### config.mk
export PLATFORM = ihp-sg13g2
export DESIGN_NAME = operand_aligner
export DESIGN_NICKNAME = d
export VERILOG_FILES = /design/src/rtl/fp_pkg.sv /design/src/rtl/fp_unpack.sv /design/src/rtl/operand_aligner.sv
export SDC_FILE = /design/constraint.sdc
export NUM_CORES = 1
export LEC_CHECK = 0
export BUFFER_PORTS_ARGS = -buffer_cell sg13g2_buf_2
export CAP_MARGIN = 5
export CORE_MARGIN = 25
export CORE_UTILIZATION = 35
export CTS_CLUSTER_DIAMETER = 120
export DETAILED_ROUTE_END_ITERATION = 8
export MAX_ROUTING_LAYER = Metal4
export PLACE_DENSITY = 0.61
export SLEW_MARGIN = 20
export SYNTH_ARGS = -nofsm -noshare
export SYNTH_HDL_FRONTEND = slang
export SYNTH_SLANG_ARGS = --single-unit
### constraint.sdc
create_clock -name clock -period 5.8 [get_ports clock]
set_input_delay 1.16 -clock clock [delete_from_list [all_inputs] [get_ports clock]]
set_output_delay 1.16 -clock clock [all_outputs]
set_load 0.05 [all_outputs]
### src/rtl/fp_pkg.sv
// Shared single-precision constants and types for the adder's alignment
// and normalization stages.
package fp_pkg;

    localparam int unsigned EXP_N      = 8;
    localparam int unsigned FRAC_N     = 23;
    localparam int unsigned MANTISSA_N = 25;
    localparam int unsigned MAX_SHIFT  = MANTISSA_N + 1;

    typedef struct packed {
        logic              sign;
        logic [EXP_N-1:0]  exp;
        logic [FRAC_N-1:0] frac;
    } fp_t;

    typedef enum logic [1:0] {
        IDLE,
        ALIGN,
        DONE
    } state_t;

endpackage

### src/rtl/fp_unpack.sv
// Combinational unpack of one operand into sign, effective exponent,
// headroom-padded mantissa and an Inf/NaN flag.
module fp_unpack
    import fp_pkg::*;
#(
    parameter int unsigned EXP_W  = fp_pkg::EXP_N,
    parameter int unsigned FRAC_W = fp_pkg::FRAC_N,
    parameter int unsigned MANT_W = fp_pkg::MANTISSA_N
) (
    input  logic [EXP_W+FRAC_W:0] op_i,
    output logic                  sign_o,
    output logic [EXP_W-1:0]      exp_o,
    output logic [MANT_W-1:0]     mant_o,
    output logic                  special_o
);

    logic [EXP_W-1:0]  raw_exp;
    logic [FRAC_W-1:0] frac;
    logic              hidden;

    assign sign_o  = op_i[EXP_W+FRAC_W];
    assign raw_exp = op_i[EXP_W+FRAC_W-1:FRAC_W];
    assign frac    = op_i[FRAC_W-1:0];
    assign hidden  = |raw_exp;

    // Denormals use effective exponent 1 with no hidden bit.
    assign exp_o     = hidden ? raw_exp : EXP_W'(1);
    assign mant_o    = MANT_W'({1'b0, hidden, frac});
    assign special_o = &raw_exp;

endmodule

### src/rtl/operand_aligner.sv
// Pre-add alignment: orders two operands by magnitude and right-shifts the
// smaller mantissa one bit per cycle, accumulating a sticky bit.
module operand_aligner #(
    parameter int unsigned EXP_N      = fp_pkg::EXP_N,
    parameter int unsigned FRAC_N     = fp_pkg::FRAC_N,
    parameter int unsigned MANTISSA_N = fp_pkg::MANTISSA_N,
    parameter int unsigned MAX_SHIFT  = MANTISSA_N + 1
) (
    input  logic                    clock,
    input  logic                    reset,
    input  logic [EXP_N+FRAC_N:0]   opA,
    input  logic [EXP_N+FRAC_N:0]   opB,
    input  logic                    inValid,
    output logic                    inReady,
    output logic                    outValid,
    input  logic                    outReady,
    output logic                    bigSign,
    output logic [MANTISSA_N-1:0]   bigMantissa,
    output logic                    smallSign,
    output logic [MANTISSA_N-1:0]   smallMantissa,
    output logic                    sticky,
    output logic [EXP_N-1:0]        exp,
    output logic                    swapped,
    output logic                    special
);

    import fp_pkg::*;

    localparam int unsigned CNT_W = $clog2(MAX_SHIFT + 1);

    logic                  sign_a, sign_b, spec_a, spec_b;
    logic [EXP_N-1:0]      exp_a, exp_b;
    logic [MANTISSA_N-1:0] mant_a, mant_b;

    fp_unpack #(.EXP_W(EXP_N), .FRAC_W(FRAC_N), .MANT_W(MANTISSA_N)) u_unpack_a (
        .op_i      (opA),
        .sign_o    (sign_a),
        .exp_o     (exp_a),
        .mant_o    (mant_a),
        .special_o (spec_a)
    );

    fp_unpack #(.EXP_W(EXP_N), .FRAC_W(FRAC_N), .MANT_W(MANTISSA_N)) u_unpack_b (
        .op_i      (opB),
        .sign_o    (sign_b),
        .exp_o     (exp_b),
        .mant_o    (mant_b),
        .special_o (spec_b)
    );

    state_t                state_q, state_d;
    logic [CNT_W-1:0]      cnt_q, cnt_d;
    logic                  big_sign_q, big_sign_d;
    logic [MANTISSA_N-1:0] big_mant_q, big_mant_d;
    logic                  small_sign_q, small_sign_d;
    logic [MANTISSA_N-1:0] small_mant_q, small_mant_d;
    logic                  sticky_q, sticky_d;
    logic [EXP_N-1:0]      exp_q, exp_d;
    logic                  swapped_q, swapped_d;
    logic                  special_q, special_d;

    logic                  a_big;
    logic                  any_special;
    logic [EXP_N-1:0]      diff;
    logic [CNT_W-1:0]      count;

    // Full tie (equal exponent and mantissa) keeps A as the big operand.
    assign a_big       = (exp_a > exp_b) || ((exp_a == exp_b) && (mant_a >= mant_b));
    assign any_special = spec_a | spec_b;
    assign diff        = a_big ? (exp_a - exp_b) : (exp_b - exp_a);
    assign count       = (32'(diff) > MAX_SHIFT) ? CNT_W'(MAX_SHIFT) : CNT_W'(diff);

    always_comb begin
        state_d      = state_q;
        cnt_d        = cnt_q;
        big_sign_d   = big_sign_q;
        big_mant_d   = big_mant_q;
        small_sign_d = small_sign_q;
        small_mant_d = small_mant_q;
        sticky_d     = sticky_q;
        exp_d        = exp_q;
        swapped_d    = swapped_q;
        special_d    = special_q;

        unique case (state_q)
            IDLE: begin
                if (inValid) begin
                    big_sign_d   = a_big ? sign_a : sign_b;
                    big_mant_d   = a_big ? mant_a : mant_b;
                    small_sign_d = a_big ? sign_b : sign_a;
                    small_mant_d = a_big ? mant_b : mant_a;
                    exp_d        = a_big ? exp_a : exp_b;
                    swapped_d    = ~a_big;
                    special_d    = any_special;
                    sticky_d     = 1'b0;
                    if (any_special || (count == '0)) begin
                        cnt_d   = '0;
                        state_d = DONE;
                    end else begin
                        cnt_d   = count;
                        state_d = ALIGN;
                    end
                end
            end
            ALIGN: begin
                small_mant_d = small_mant_q >> 1;
                sticky_d     = sticky_q | small_mant_q[0];
                cnt_d        = cnt_q - CNT_W'(1);
                if (cnt_q == CNT_W'(1)) begin
                    state_d = DONE;
                end
            end
            DONE: begin
                if (outReady) begin
                    state_d = IDLE;
                end
            end
            default: state_d = IDLE;
        endcase
    end

    always_ff @(posedge clock) begin
        if (reset) begin
            state_q      <= IDLE;
            cnt_q        <= '0;
            big_sign_q   <= 1'b0;
            big_mant_q   <= '0;
            small_sign_q <= 1'b0;
            small_mant_q <= '0;
            sticky_q     <= 1'b0;
            exp_q        <= '0;
            swapped_q    <= 1'b0;
            special_q    <= 1'b0;
        end else begin
            state_q      <= state_d;
            cnt_q        <= cnt_d;
            big_sign_q   <= big_sign_d;
            big_mant_q   <= big_mant_d;
            small_sign_q <= small_sign_d;
            small_mant_q <= small_mant_d;
            sticky_q     <= sticky_d;
            exp_q        <= exp_d;
            swapped_q    <= swapped_d;
            special_q    <= special_d;
        end
    end

    assign inReady       = (state_q == IDLE);
    assign outValid      = (state_q == DONE);
    assign bigSign       = big_sign_q;
    assign bigMantissa   = big_mant_q;
    assign smallSign     = small_sign_q;
    assign smallMantissa = small_mant_q;
    assign sticky        = sticky_q;
    assign exp           = exp_q;
    assign swapped       = swapped_q;
    assign special       = special_q;

endmodule

**Yosys cells after proc, flatten, opt, wreduce, memory -nomap -nowiden**

Cells that the tools add are included.

- Add/sub/neg operators: 3
- Magnitude comparators: 3
- Eq/ne operators: 7
- Multiplexer cells: 21
- Bitwise logic cells: 3
- Reduce and logical (&&, ||, !) cells: 13

Operators with widths:

| kind | number |
|---|---|
| $pmux 25 s2 | 1 |
| $mux 24 | 2 |
| $mux 8 | 4 |
| $mux 25 | 1 |
| $ge 24x24->1 | 1 |
| $reduce_and 8->1 | 2 |
| $reduce_or 8->1 | 2 |
| $sub 8x8->8 | 2 |
| $mux 5 | 3 |
| $pmux 5 s2 | 1 |
| $eq 8x8->1 | 1 |
| $gt 8x5->1 const B | 1 |
| $gt 8x8->1 | 1 |
| $mux 2 | 4 |
| $pmux 2 s3 | 1 |
| $eq 5x1->1 const B | 1 |
| $logic_not 5->1 | 1 |
| $sub 5x1->5 const B | 1 |
| $ne 2x2->1 const B | 2 |
| $reduce_and 2->1 | 2 |
| $mux 1 | 3 |
| $reduce_and 3->1 | 1 |
| $eq 2x1->1 const B | 1 |
| $eq 2x2->1 const B | 1 |
| 8 further kinds | 10 |

- Register bits after elaboration: 70
- Input port bits: 68
- Output and inout bits: 65
- Logic and storage cells: 60

**Longest topological paths before layout**

Gate-level depths: netlist of the first run.

- Word-level depth: 13
- Mapped depth: 16
- Mapped depth without buffers: 11

**By module**

A second synthesis of the first run with hierarchy kept.

- Cells, all modules: 709
- Area total of the unflattened synthesis: 9711.3 um2

By module, submodules not included:

| module | times used | cells an instance | area an instance (um2) | sequential area each (um2) |
|---|---|---|---|---|
| operand_aligner | 1 | 627 | 9047.2 | 3429.2 |
| fp_unpack | 2 | 41 | 332.0 | 0.0 |

**Worst setup path after synthesis of the first run**

Ideal clock, no wire load.

- Kind: input to register
- Start point: input opA[23]
- End point: register small_mant_q[18] (netlist: smallMantissa[18])
- Arrival time: 2.805 ns
- Required time: 5.674 ns
- Setup slack: 2.869 ns
- Stages: 14
- Cells stage by stage: buf_8 nor4_2 and4_1 o21ai_1 or4_1 a21o_1 nand4_1 buf_8 nand2_2 buf_4 buf_2 mux2_1 nand2_1 a21oi_1

- Word-level cells in the longest chain between the ends: 8
- Elaborated cells on any way between the ends: 10
- Those cells by class: order compare: 2; eq/ne: 1; mux: 4; reduce/logical: 3

RTL lines:

| element | line | source |
|---|---|---|
| start, declared | operand_aligner.sv:11 | `input logic [EXP_N+FRAC_N:0] opA,` |
| branches (longest 4 deep; another with $ge 24x24->1) | -- |  |
| $logic_or 1x1->1 (*) | operand_aligner.sv:68 | `assign a_big = (exp_a > exp_b) \|\| ((exp_a == exp_b) && (mant_a >= mant_b));` |
| $mux 24 (*) | operand_aligner.sv:91 | `small_mant_d = a_big ? mant_b : mant_a;` |
| $mux 25 (*) | operand_aligner.sv:87 | `if (inValid) begin` |
| $pmux 25 s2 (*) | operand_aligner.sv:85 | `unique case (state_q)` |
| end signal, assigned | operand_aligner.sv:140 | `small_mant_q <= small_mant_d;` |
| end, declared | operand_aligner.sv:56 | `logic [MANTISSA_N-1:0] small_mant_q, small_mant_d;` |

Every way passes the cells marked *. The select of a mux whose other input is x is not followed.
A chain may end at the register's enable or synchronous reset.

**Worst setup path in the final report of the first run**

- Start point: input opA[26]
- End point: register big_mant_q[3] (netlist: bigMantissa[3])

- Word-level cells in the longest chain between the ends: 6
- Elaborated cells on any way between the ends: 8
- Those cells by class: order compare: 2; eq/ne: 1; mux: 2; reduce/logical: 3

RTL lines:

| element | line | source |
|---|---|---|
| branches (longest 4 deep; another with $ge 24x24->1) | -- |  |
| $logic_or 1x1->1 (*) | operand_aligner.sv:68 |  |
| $mux 24 (*) | operand_aligner.sv:89 | `big_mant_d = a_big ? mant_a : mant_b;` |
| end signal, assigned | operand_aligner.sv:138 | `big_mant_q <= big_mant_d;` |
| end, declared | operand_aligner.sv:54 | `logic [MANTISSA_N-1:0] big_mant_q, big_mant_d;` |

Every way passes the cells marked *.

==> results.ini, run 1 <==
[outcome]
status = complete, but fails checks
violations = fanout limit

[clock_network]
cts_buffers = 17
postCtsSetupBuffers = 0
cts_hold_buffers = 0
cts_tree = done
post_cts_resized = 0
clock-sinks = 68
cts_root_buffer = buf_8
cts_max_level = 4
path_clk_slew_ps = 30
clk_latency_ps = 300
clockBufferDepth = 2

[layout]
fillers = 1644
final_cell_mix = 130 x buf_2, 93 x nor2_1, 68 x dfrbpq_1, 68 x tiehi, 52 x o21ai_1
antenna_cells = 0
syn_to_final_growth_pct = 25.4
post-route-util_pct = 44.9
seq_area_um2 = 3330
multiInputGateArea_um2 = 5160
drive_above_1_share_pct = 17.5
layout_commonest_cell = buf_2
nNetsFinal = 932

[synthesis]
syn_inst = 654
seq_area_frac_synth_pct = 36.5
yosys-top-cells-area = dfrbpq_1 36%, mux2_1 9.3%, nor2_1 7.4%, o21ai_1 5.2%, a21oi_1 5.1%
synth_top_area_share_pct = 36.5
syn_area_um2 = 9130
ys_seq_elements = 68
yosysWarningCount = 1
ys_types = 34
synth_top_cell_by_area = dfrbpq_1
synth_area_per_cell_um2 = 14.0
synthFlopType = dfrbpq_1

[floorplan]
die_x_um = 212
io_pins = 133
rows = 42
initial_core_util_pct = 35.8
core_area_um2 = 25500
die_h_um = 212
die_area_um2 = 44800
tap_cells = 0

[global_route]
grt_pass1_wl_mm = 34.2
grt_use_total_pct = 9.37
grt_max_degree = 17
grt_overflow = 0
first_global_vias = 5246
antenna_found_initial = 0

[worst_hold_path]
hp-class = reg2reg

[pwr]
p_leak_nw = 926
clockPowerShare_pct = 33.3
switching_share_pct = 27.7
p_per_area_nw_per_um2 = 157
pwr-share-comb_pct = 24.8
vdd_drop_max_uv = 4320
pwr-share-seq_pct = 41.9
intPower_mw = 1.30
p_sw_mw = 0.497

[sta]
finalSetupTns_ps = 0
setup_viol = 0
grt_setup_unrepaired = no
drv_fanout = 1
slew_headroom_pct = 85.1
hold_viol_final = 0
hold_slack_ps = 292
worst_slew_pin_slew_ps = 374
finClkSkew_ps = 8.32
post-route-min-period_ps = 3440
max_freq_mhz = 291
period_share_pct = 59.3
maxSlewViolCount = 0

[critical_path]
critPathCaptureType = flip-flop
cp.arrival_ps = 3620
critPathRequiredTime_ps = 5980
critical_path.max_fanout = 8
cp_cell_sequence = buf_2, buf_1, xnor2_1, nand4_1, nor4_1, inv_1, a21oi_1, nand4_1, nand2_2, buf_1, buf_1, buf_1, mux2_1, nor2_1, nor3_1
cp_slowest_cell = nand4_1
cp_top_family = simple AND/OR/NAND/NOR gates
worstSetupPathType = in2reg
cp_num_buf_inv = 6
critPathMostFrequentCell = buf_1
cp_slowest_stage_delay_ps = 340
critPathLaunchType = primary input

[route]
drcViolationCount = 0
viasPerCell = 5.82
initialDrtViolationCount = 215
dr_total_vias = 5087
wl_per_cell_um = 26.3
antenna_left = 0
routed_wl_mm = 23.0
dr.pass1.iters = 4

[job]
drv_cap = 0

[place]
numPortBuffers = 130
hpwl_mm = 18.9
routabilityCongestion = 0.655

[cell usage after synthesis (all sizes together) (12+ instances only)]
library cell and n:
a21oi 52, nor2b 25, a22oi 31, xnor2 12, o21ai 52, a221oi 15, nand2 51, inv 21
buf 55, dfrbpq 68, nor3 40, mux2 47, nor2 93, nand2b 27
[cells by family (layout without fill, tap and decap cells)]
group                     count (synthesis)  count (layout)  share of synthesized area, %
buffers and inverters                    76             228                          6.91
AOI/OAI and AO/OA                       159             159                          17.7
DFF                                      68              68                          36.5
xor gates and xnor gates                 16              16                          2.54
other                                     2              70                         0.159
and+or+nand+nor                         286             286                          26.9
muxes                                    47              47                          9.34
[worst min-delay path, cell delays in order (launching register included)]
cell	delay, ps
dfrbpq_1	180
a21oi_1	50
nor3_1	30
[power groups by stage]
stage | sequential, mW | clock, mW | combinational [mW]
2_1_floorplan | 0.844 | 0 | 0.230
3_5_place_dp | 0.759 | 0 | 0.448
3_3_place_gp | 0.758 | 0 | 0.449
5_1_grt | 0.759 | 0.629 | 0.489
6_report | 0.753 | 0.598 | 0.445
4_1_cts | 0.753 | 0.609 | 0.450
[worst paths after layout]
kind	start	to	slack, ps	cells past startpoint
worst max register to register	state_q[0]	smallMantissa[22]	4350	7
worst min register to register	sticky	sticky	290	2
worst min-delay path	sticky	sticky	290	2
worst max-delay path	opA[26]	bigMantissa[3]	2360	15
[per-layer routing]
layer   global-route usage [%]  up-vias  wire, um
Metal5                       -        -         0
Metal4                   0.342        0       759
Metal3                    11.3       68     10600
Metal2                    15.9     2324     11600
Metal1                       -     2695         -
[registers in the layout (all words and copies together) (netlist names)]
register       flops
bigSign            1
cnt_q              5
special            1
smallSign          1
swapped            1
state_q            2
sticky             1
exp                8
bigMantissa       24
smallMantissa     24
[layout make-up]
cell class	instances	area share (%)
multi-input combinational	508	45.0
inverter	21	0.998
clock inverter	12	0.570
tie	70	4.44
clock buffer	17	6.54
timing repair buffer	178	13.3
sequential	68	29.1
[stage by stage]
stage	power [mW]	std cells	setup slack, ps	cell area (um2)
after floorplan	1.07	722	2870	9630
after global placement	1.21	845	2160	10600
after detailed placement	1.21	845	2060	10600
after CTS	1.81	874	2380	11500
after global routing	1.88	874	2140	11500
final	1.80	874	2360	11500
Note: power is estimated with default switching activity, not from simulation.
==> run 2: changes to the inputs <==
Clock period 5.8 ns to 3.4 ns, I/O delays scaled along.
==> run 2 against run 1 <==
The run still ends with fanout limit unresolved. Highest routed layer unchanged. Critical endpoint is now smallSign. Clock power rose by 69%. Clock skew down 5.4 ps. Critical path depth down 2. Sequential share of layout area fell by 0.078 points. Final area up 0.27%. Sequential power up 70%. Die area unchanged. Power increased by 70%. Non-clock buffer count rose by 4. Largest cell class unchanged. Global-route usage increased by 0.11 points.
==> results.ini, run 2 (synthesis gave the netlist of run 1 again) <==
[floorplan]
die_area_um2 = 44800
initial_core_util_pct = 35.8
io_pins = 133
die_h_um = 212
die_x_um = 212
rows = 42
core_area_um2 = 25500
tap_cells = 0

[route]
dr.pass1.iters = 4
initialDrtViolationCount = 277
wl_per_cell_um = 26.2
routed_wl_mm = 23.0
viasPerCell = 5.70
drcViolationCount = 0
dr_total_vias = 5004
antenna_left = 0

[sta]
finalSetupTns_ps = 0
max_freq_mhz = 373
maxSlewViolCount = 0
finClkSkew_ps = 2.94
hold_viol_final = 0
slew_headroom_pct = 87.4
post-route-min-period_ps = 2680
setup_viol = 0
period_share_pct = 78.9
worst_slew_pin_slew_ps = 317
drv_fanout = 1
grt_setup_unrepaired = no
hold_slack_ps = 291

[critical_path]
cp_cell_sequence = buf_2, nor4_2, a22oi_1, o21ai_1, or4_1, a21o_1, nand4_1, nand2_2, buf_1, buf_1, mux2_1, nor2_1, nor3_1
worstSetupPathType = in2reg
critPathRequiredTime_ps = 3570
endpoint = smallSign
startpoint = opA[27]
critical_path.max_fanout = 8
crit-reg2reg-launch = state_q[0]
rr_worst_depth = 7
rrSetupSlack_ps = 1920
cp_slowest_cell = nor4_2
critPathCaptureType = flip-flop
timing.rr.end = bigMantissa[11]
critPathLaunchType = primary input
critPathMostFrequentCell = buf_1
cp_slowest_stage_delay_ps = 320
cp.arrival_ps = 2850

[layout]
drive_above_1_share_pct = 17.5
syn_to_final_growth_pct = 25.7
layout_commonest_cell = buf_2
nNetsFinal = 936
final_cell_mix = 131 x buf_2, 93 x nor2_1, 68 x dfrbpq_1, 68 x tiehi, 52 x o21ai_1
antenna_cells = 0

[global_route]
grt_use_total_pct = 9.48
grt_overflow = 0
antenna_found_initial = 0
first_global_vias = 5246
grt_max_degree = 17
grt_pass1_wl_mm = 34.7

[pwr]
p_leak_nw = 927
p_per_area_nw_per_um2 = 266
vdd_drop_max_uv = 5240

[clock_network]
clockBufferDepth = 2
clock-sinks = 68
path_clk_slew_ps = 30
postCtsSetupBuffers = 0
post_cts_resized = 0
cts_root_buffer = buf_8
cts_hold_buffers = 0
cts_max_level = 4
cts_buffers = 17
cts_tree = done
clk_latency_ps = 290

[outcome]
status = complete, but fails checks
violations = fanout limit

[place]
numPortBuffers = 130
hpwl_mm = 19.1
routabilityCongestion = 0.656

[worst_hold_path]
hp-class = reg2reg

[job]
drv_cap = 0

run 2: how the worst min path moves through the flow:
stage / endpoint / slack [ps] / start / cells past startpoint
global placement: sticky / 290 / sticky / 2
detailed placement: sticky / 280 / sticky / 2
CTS: sticky / 290 / sticky / 2
finish: sticky / 290 / sticky / 2
global route: sticky / 310 / sticky / 2
floorplan: cnt_q[2] / 330 / cnt_q[2] / 2
run 2: report_power, final:
group / total [mW] / switching, mW / internal (mW)
clock network: 1.01 / 0.301 / 0.714
registers: 1.28 / 0.0473 / 1.24
logic: 0.760 / 0.495 / 0.266
total: 3.06 / 0.842 / 2.22
run 2: layout make-up:
| type | instances | area (um2) |
|---|---|---|
| tie cells | 70 | 508 |
| clock inverters | 12 | 65.3 |
| inverters | 21 | 114 |
| multi-input cells | 508 | 5160 |
| clock buffers | 17 | 749 |
| repair buffers | 182 | 1560 |
| flip-flops and latches | 68 | 3330 |
| fillers | 1637 | 14000 |
run 2: worst max-delay path: cells and delay by family:
kind	cells	cell delay, ps
compound gates	3	540
buf+inv	3	580
simple gates	6	870
mux	1	200
run 2: layer usage:
metal | global-route usage, % | part of all wire [%] | wire length [um] | vias up
Metal3 | 11.6 | 46 | 10600 | 75
Metal1 | - | - | - | 2699
Metal2 | 16.1 | 52 | 11900 | 2230
Metal4 | 0.147 | 2.3 | 535 | 0
Metal5 | - | 0 | 0 | -
run 2: through the flow:
step,instance area [um2],setup slack (ps),power (mW),instances,utilization (%)
after floorplan,9630,949,1.83,722,-
after global placement,10700,438,2.06,849,41.8
after detailed placement,10700,399,2.06,849,41.8
after CTS,11500,713,3.09,878,45.0
after global routing,11500,527,3.20,878,45.0
final,11500,717,3.06,878,45.0
==> run 3: changes to the inputs <==
Clock period 3.4 ns to 2.61 ns, I/O delays scaled along.
==> run 3 against run 2 <==
Power is 31% higher. The run still ends with fanout limit unresolved. Flip-flop and latch count unchanged. Via count increased by 1.7%. Clock skew up 1.2 ps. Final area grew 0.71%. Critical path type unchanged. Register-to-register slack worse by 630 ps. Combinational power grew 32%. Clock-buffer cell count unchanged.
==> results.ini, run 3 (synthesis gave the netlist of run 1 again) <==
[outcome]
status = complete, but fails checks
violations = fanout limit

[sta]
slew_headroom_pct = 87.7
hold_viol_final = 0
maxSlewViolCount = 0
finClkSkew_ps = 4.13
max_freq_mhz = 440
setup_viol = 0
grt_setup_unrepaired = no
period_share_pct = 87.1
drv_fanout = 1
post-route-min-period_ps = 2270
finalWorstSetupSlack_ps = 338
worst_slew_pin_slew_ps = 307

[layout]
drive_above_1_share_pct = 17.9
final_cell_area_um2 = 11600
seq_area_um2 = 3330
final_cell_mix = 135 x buf_2, 93 x nor2_1, 68 x dfrbpq_1, 68 x tiehi, 54 x buf_1
fillers = 1636
syn_to_final_growth_pct = 26.6
nNetsFinal = 944
layout_commonest_cell = buf_2
antenna_cells = 0
multiInputGateArea_um2 = 5160

[clock_network]
postCtsSetupBuffers = 0
cts_max_level = 4
cts_root_buffer = buf_8
clock-sinks = 68
cts_buffers = 17
post_cts_resized = 0
cts_hold_buffers = 0
cts_tree = done
path_clk_slew_ps = 30
clockBufferDepth = 2
clk_latency_ps = 290

[critical_path]
cp.arrival_ps = 2440
critPathRequiredTime_ps = 2780
critPathLaunchType = primary input
worstSetupPathType = in2reg
critical_path.max_fanout = 8
critPathCaptureType = flip-flop

[job]
drv_cap = 0

[global_route]
grt_overflow = 0
grt_use_metal4_pct = 0.0586
grt-busiest-layer = Metal2
use_metal3_pct = 11.8
grt_use_total_pct = 9.74
first_global_vias = 5401
grt_max_degree = 17
grt_use_metal2_pct = 16.8
grt_pass1_wl_mm = 35.7
antenna_found_initial = 0

[place]
placed_cell_area_um2 = 10800
numPortBuffers = 130
routabilityCongestion = 0.657
dp_slack_ps = -26.9
hpwl_mm = 19.4

[pwr]
p_leak_nw = 924
p_per_area_nw_per_um2 = 347
vdd_drop_max_uv = 7710

[worst_hold_path]
hp-class = reg2reg

[route]
wl_metal2_mm = 11.9
antenna_left = 0
dr.pass1.iters = 4
viasPerCell = 5.75
routed-wl-metal4_um = 584
initialDrtViolationCount = 289
wl_metal3_mm = 11.0
wl_per_cell_um = 26.5
dr_total_vias = 5091
routed_wl_mm = 23.5
drcViolationCount = 0

[floorplan]
die_x_um = 212
die_h_um = 212
io_pins = 133
initial_core_util_pct = 35.8
core_area_um2 = 25500
tap_cells = 0
rows = 42
die_area_um2 = 44800

run 3: changes by cell type in the layout (fill, tap and decap cells not counted):
cell and change:
buf_8 +1, buf_1 +3, buf_2 +4
run 3: layout make-up:
| type | count | share of cell area (%) |
|---|---|---|
| inverter | 21 | 0.988 |
| sequential | 68 | 28.8 |
| clock inverter | 12 | 0.565 |
| tie | 70 | 4.39 |
| clock buffer | 17 | 6.48 |
| timing repair buffer | 190 | 14.2 |
| multi-input combinational | 508 | 44.6 |
run 3: path summary, 6_finish.rpt:
kind	from	to	slack [ps]	cells after the start
worst min register to register	sticky	sticky	280	2
worst max register to register	state_q[0]	bigMantissa[6]	1290	6
worst min-delay path	sticky	sticky	280	2
worst max-delay path	opB[27]	smallMantissa[5]	340	13
run 3: where the power goes:
group,switching (mW),internal (mW),total (mW)
sequential,0.0640,1.61,1.68
combinational,0.652,0.352,1.00
clock,0.406,0.930,1.34
total,1.12,2.89,4.02
run 3: critical path, stage by stage:
cell	delay, ps
buf_2	100
xnor2_1	120
nand4_1	240
nor4_1	320
inv_1	80
a21oi_1	80
nand4_1	230
nand2_2	140
buf_2	160
buf_2	160
mux2_1	180
nand2_1	40
a21oi_1	70
run 3: stage by stage:
step | std cells | power, mW | hold slack (ps) | TNS (ps) | util (%)
2_1_floorplan | 722 | 2.39 | 334 | 0 | -
3_3_place_gp | 857 | 2.70 | 277 | 0 | 42.1
3_5_place_dp | 857 | 2.70 | 277 | -201 | 42.1
4_1_cts | 886 | 4.05 | 285 | 0 | 45.3
5_1_grt | 886 | 4.21 | 309 | 0 | 45.3
6_report | 886 | 4.02 | 284 | 0 | 45.3
run 3: layer usage:
metal	share of wire, %	vias up
Metal1	-	2713
Metal2	51	2322
Metal3	47	56
Metal4	2.5	0
Metal5	0	-
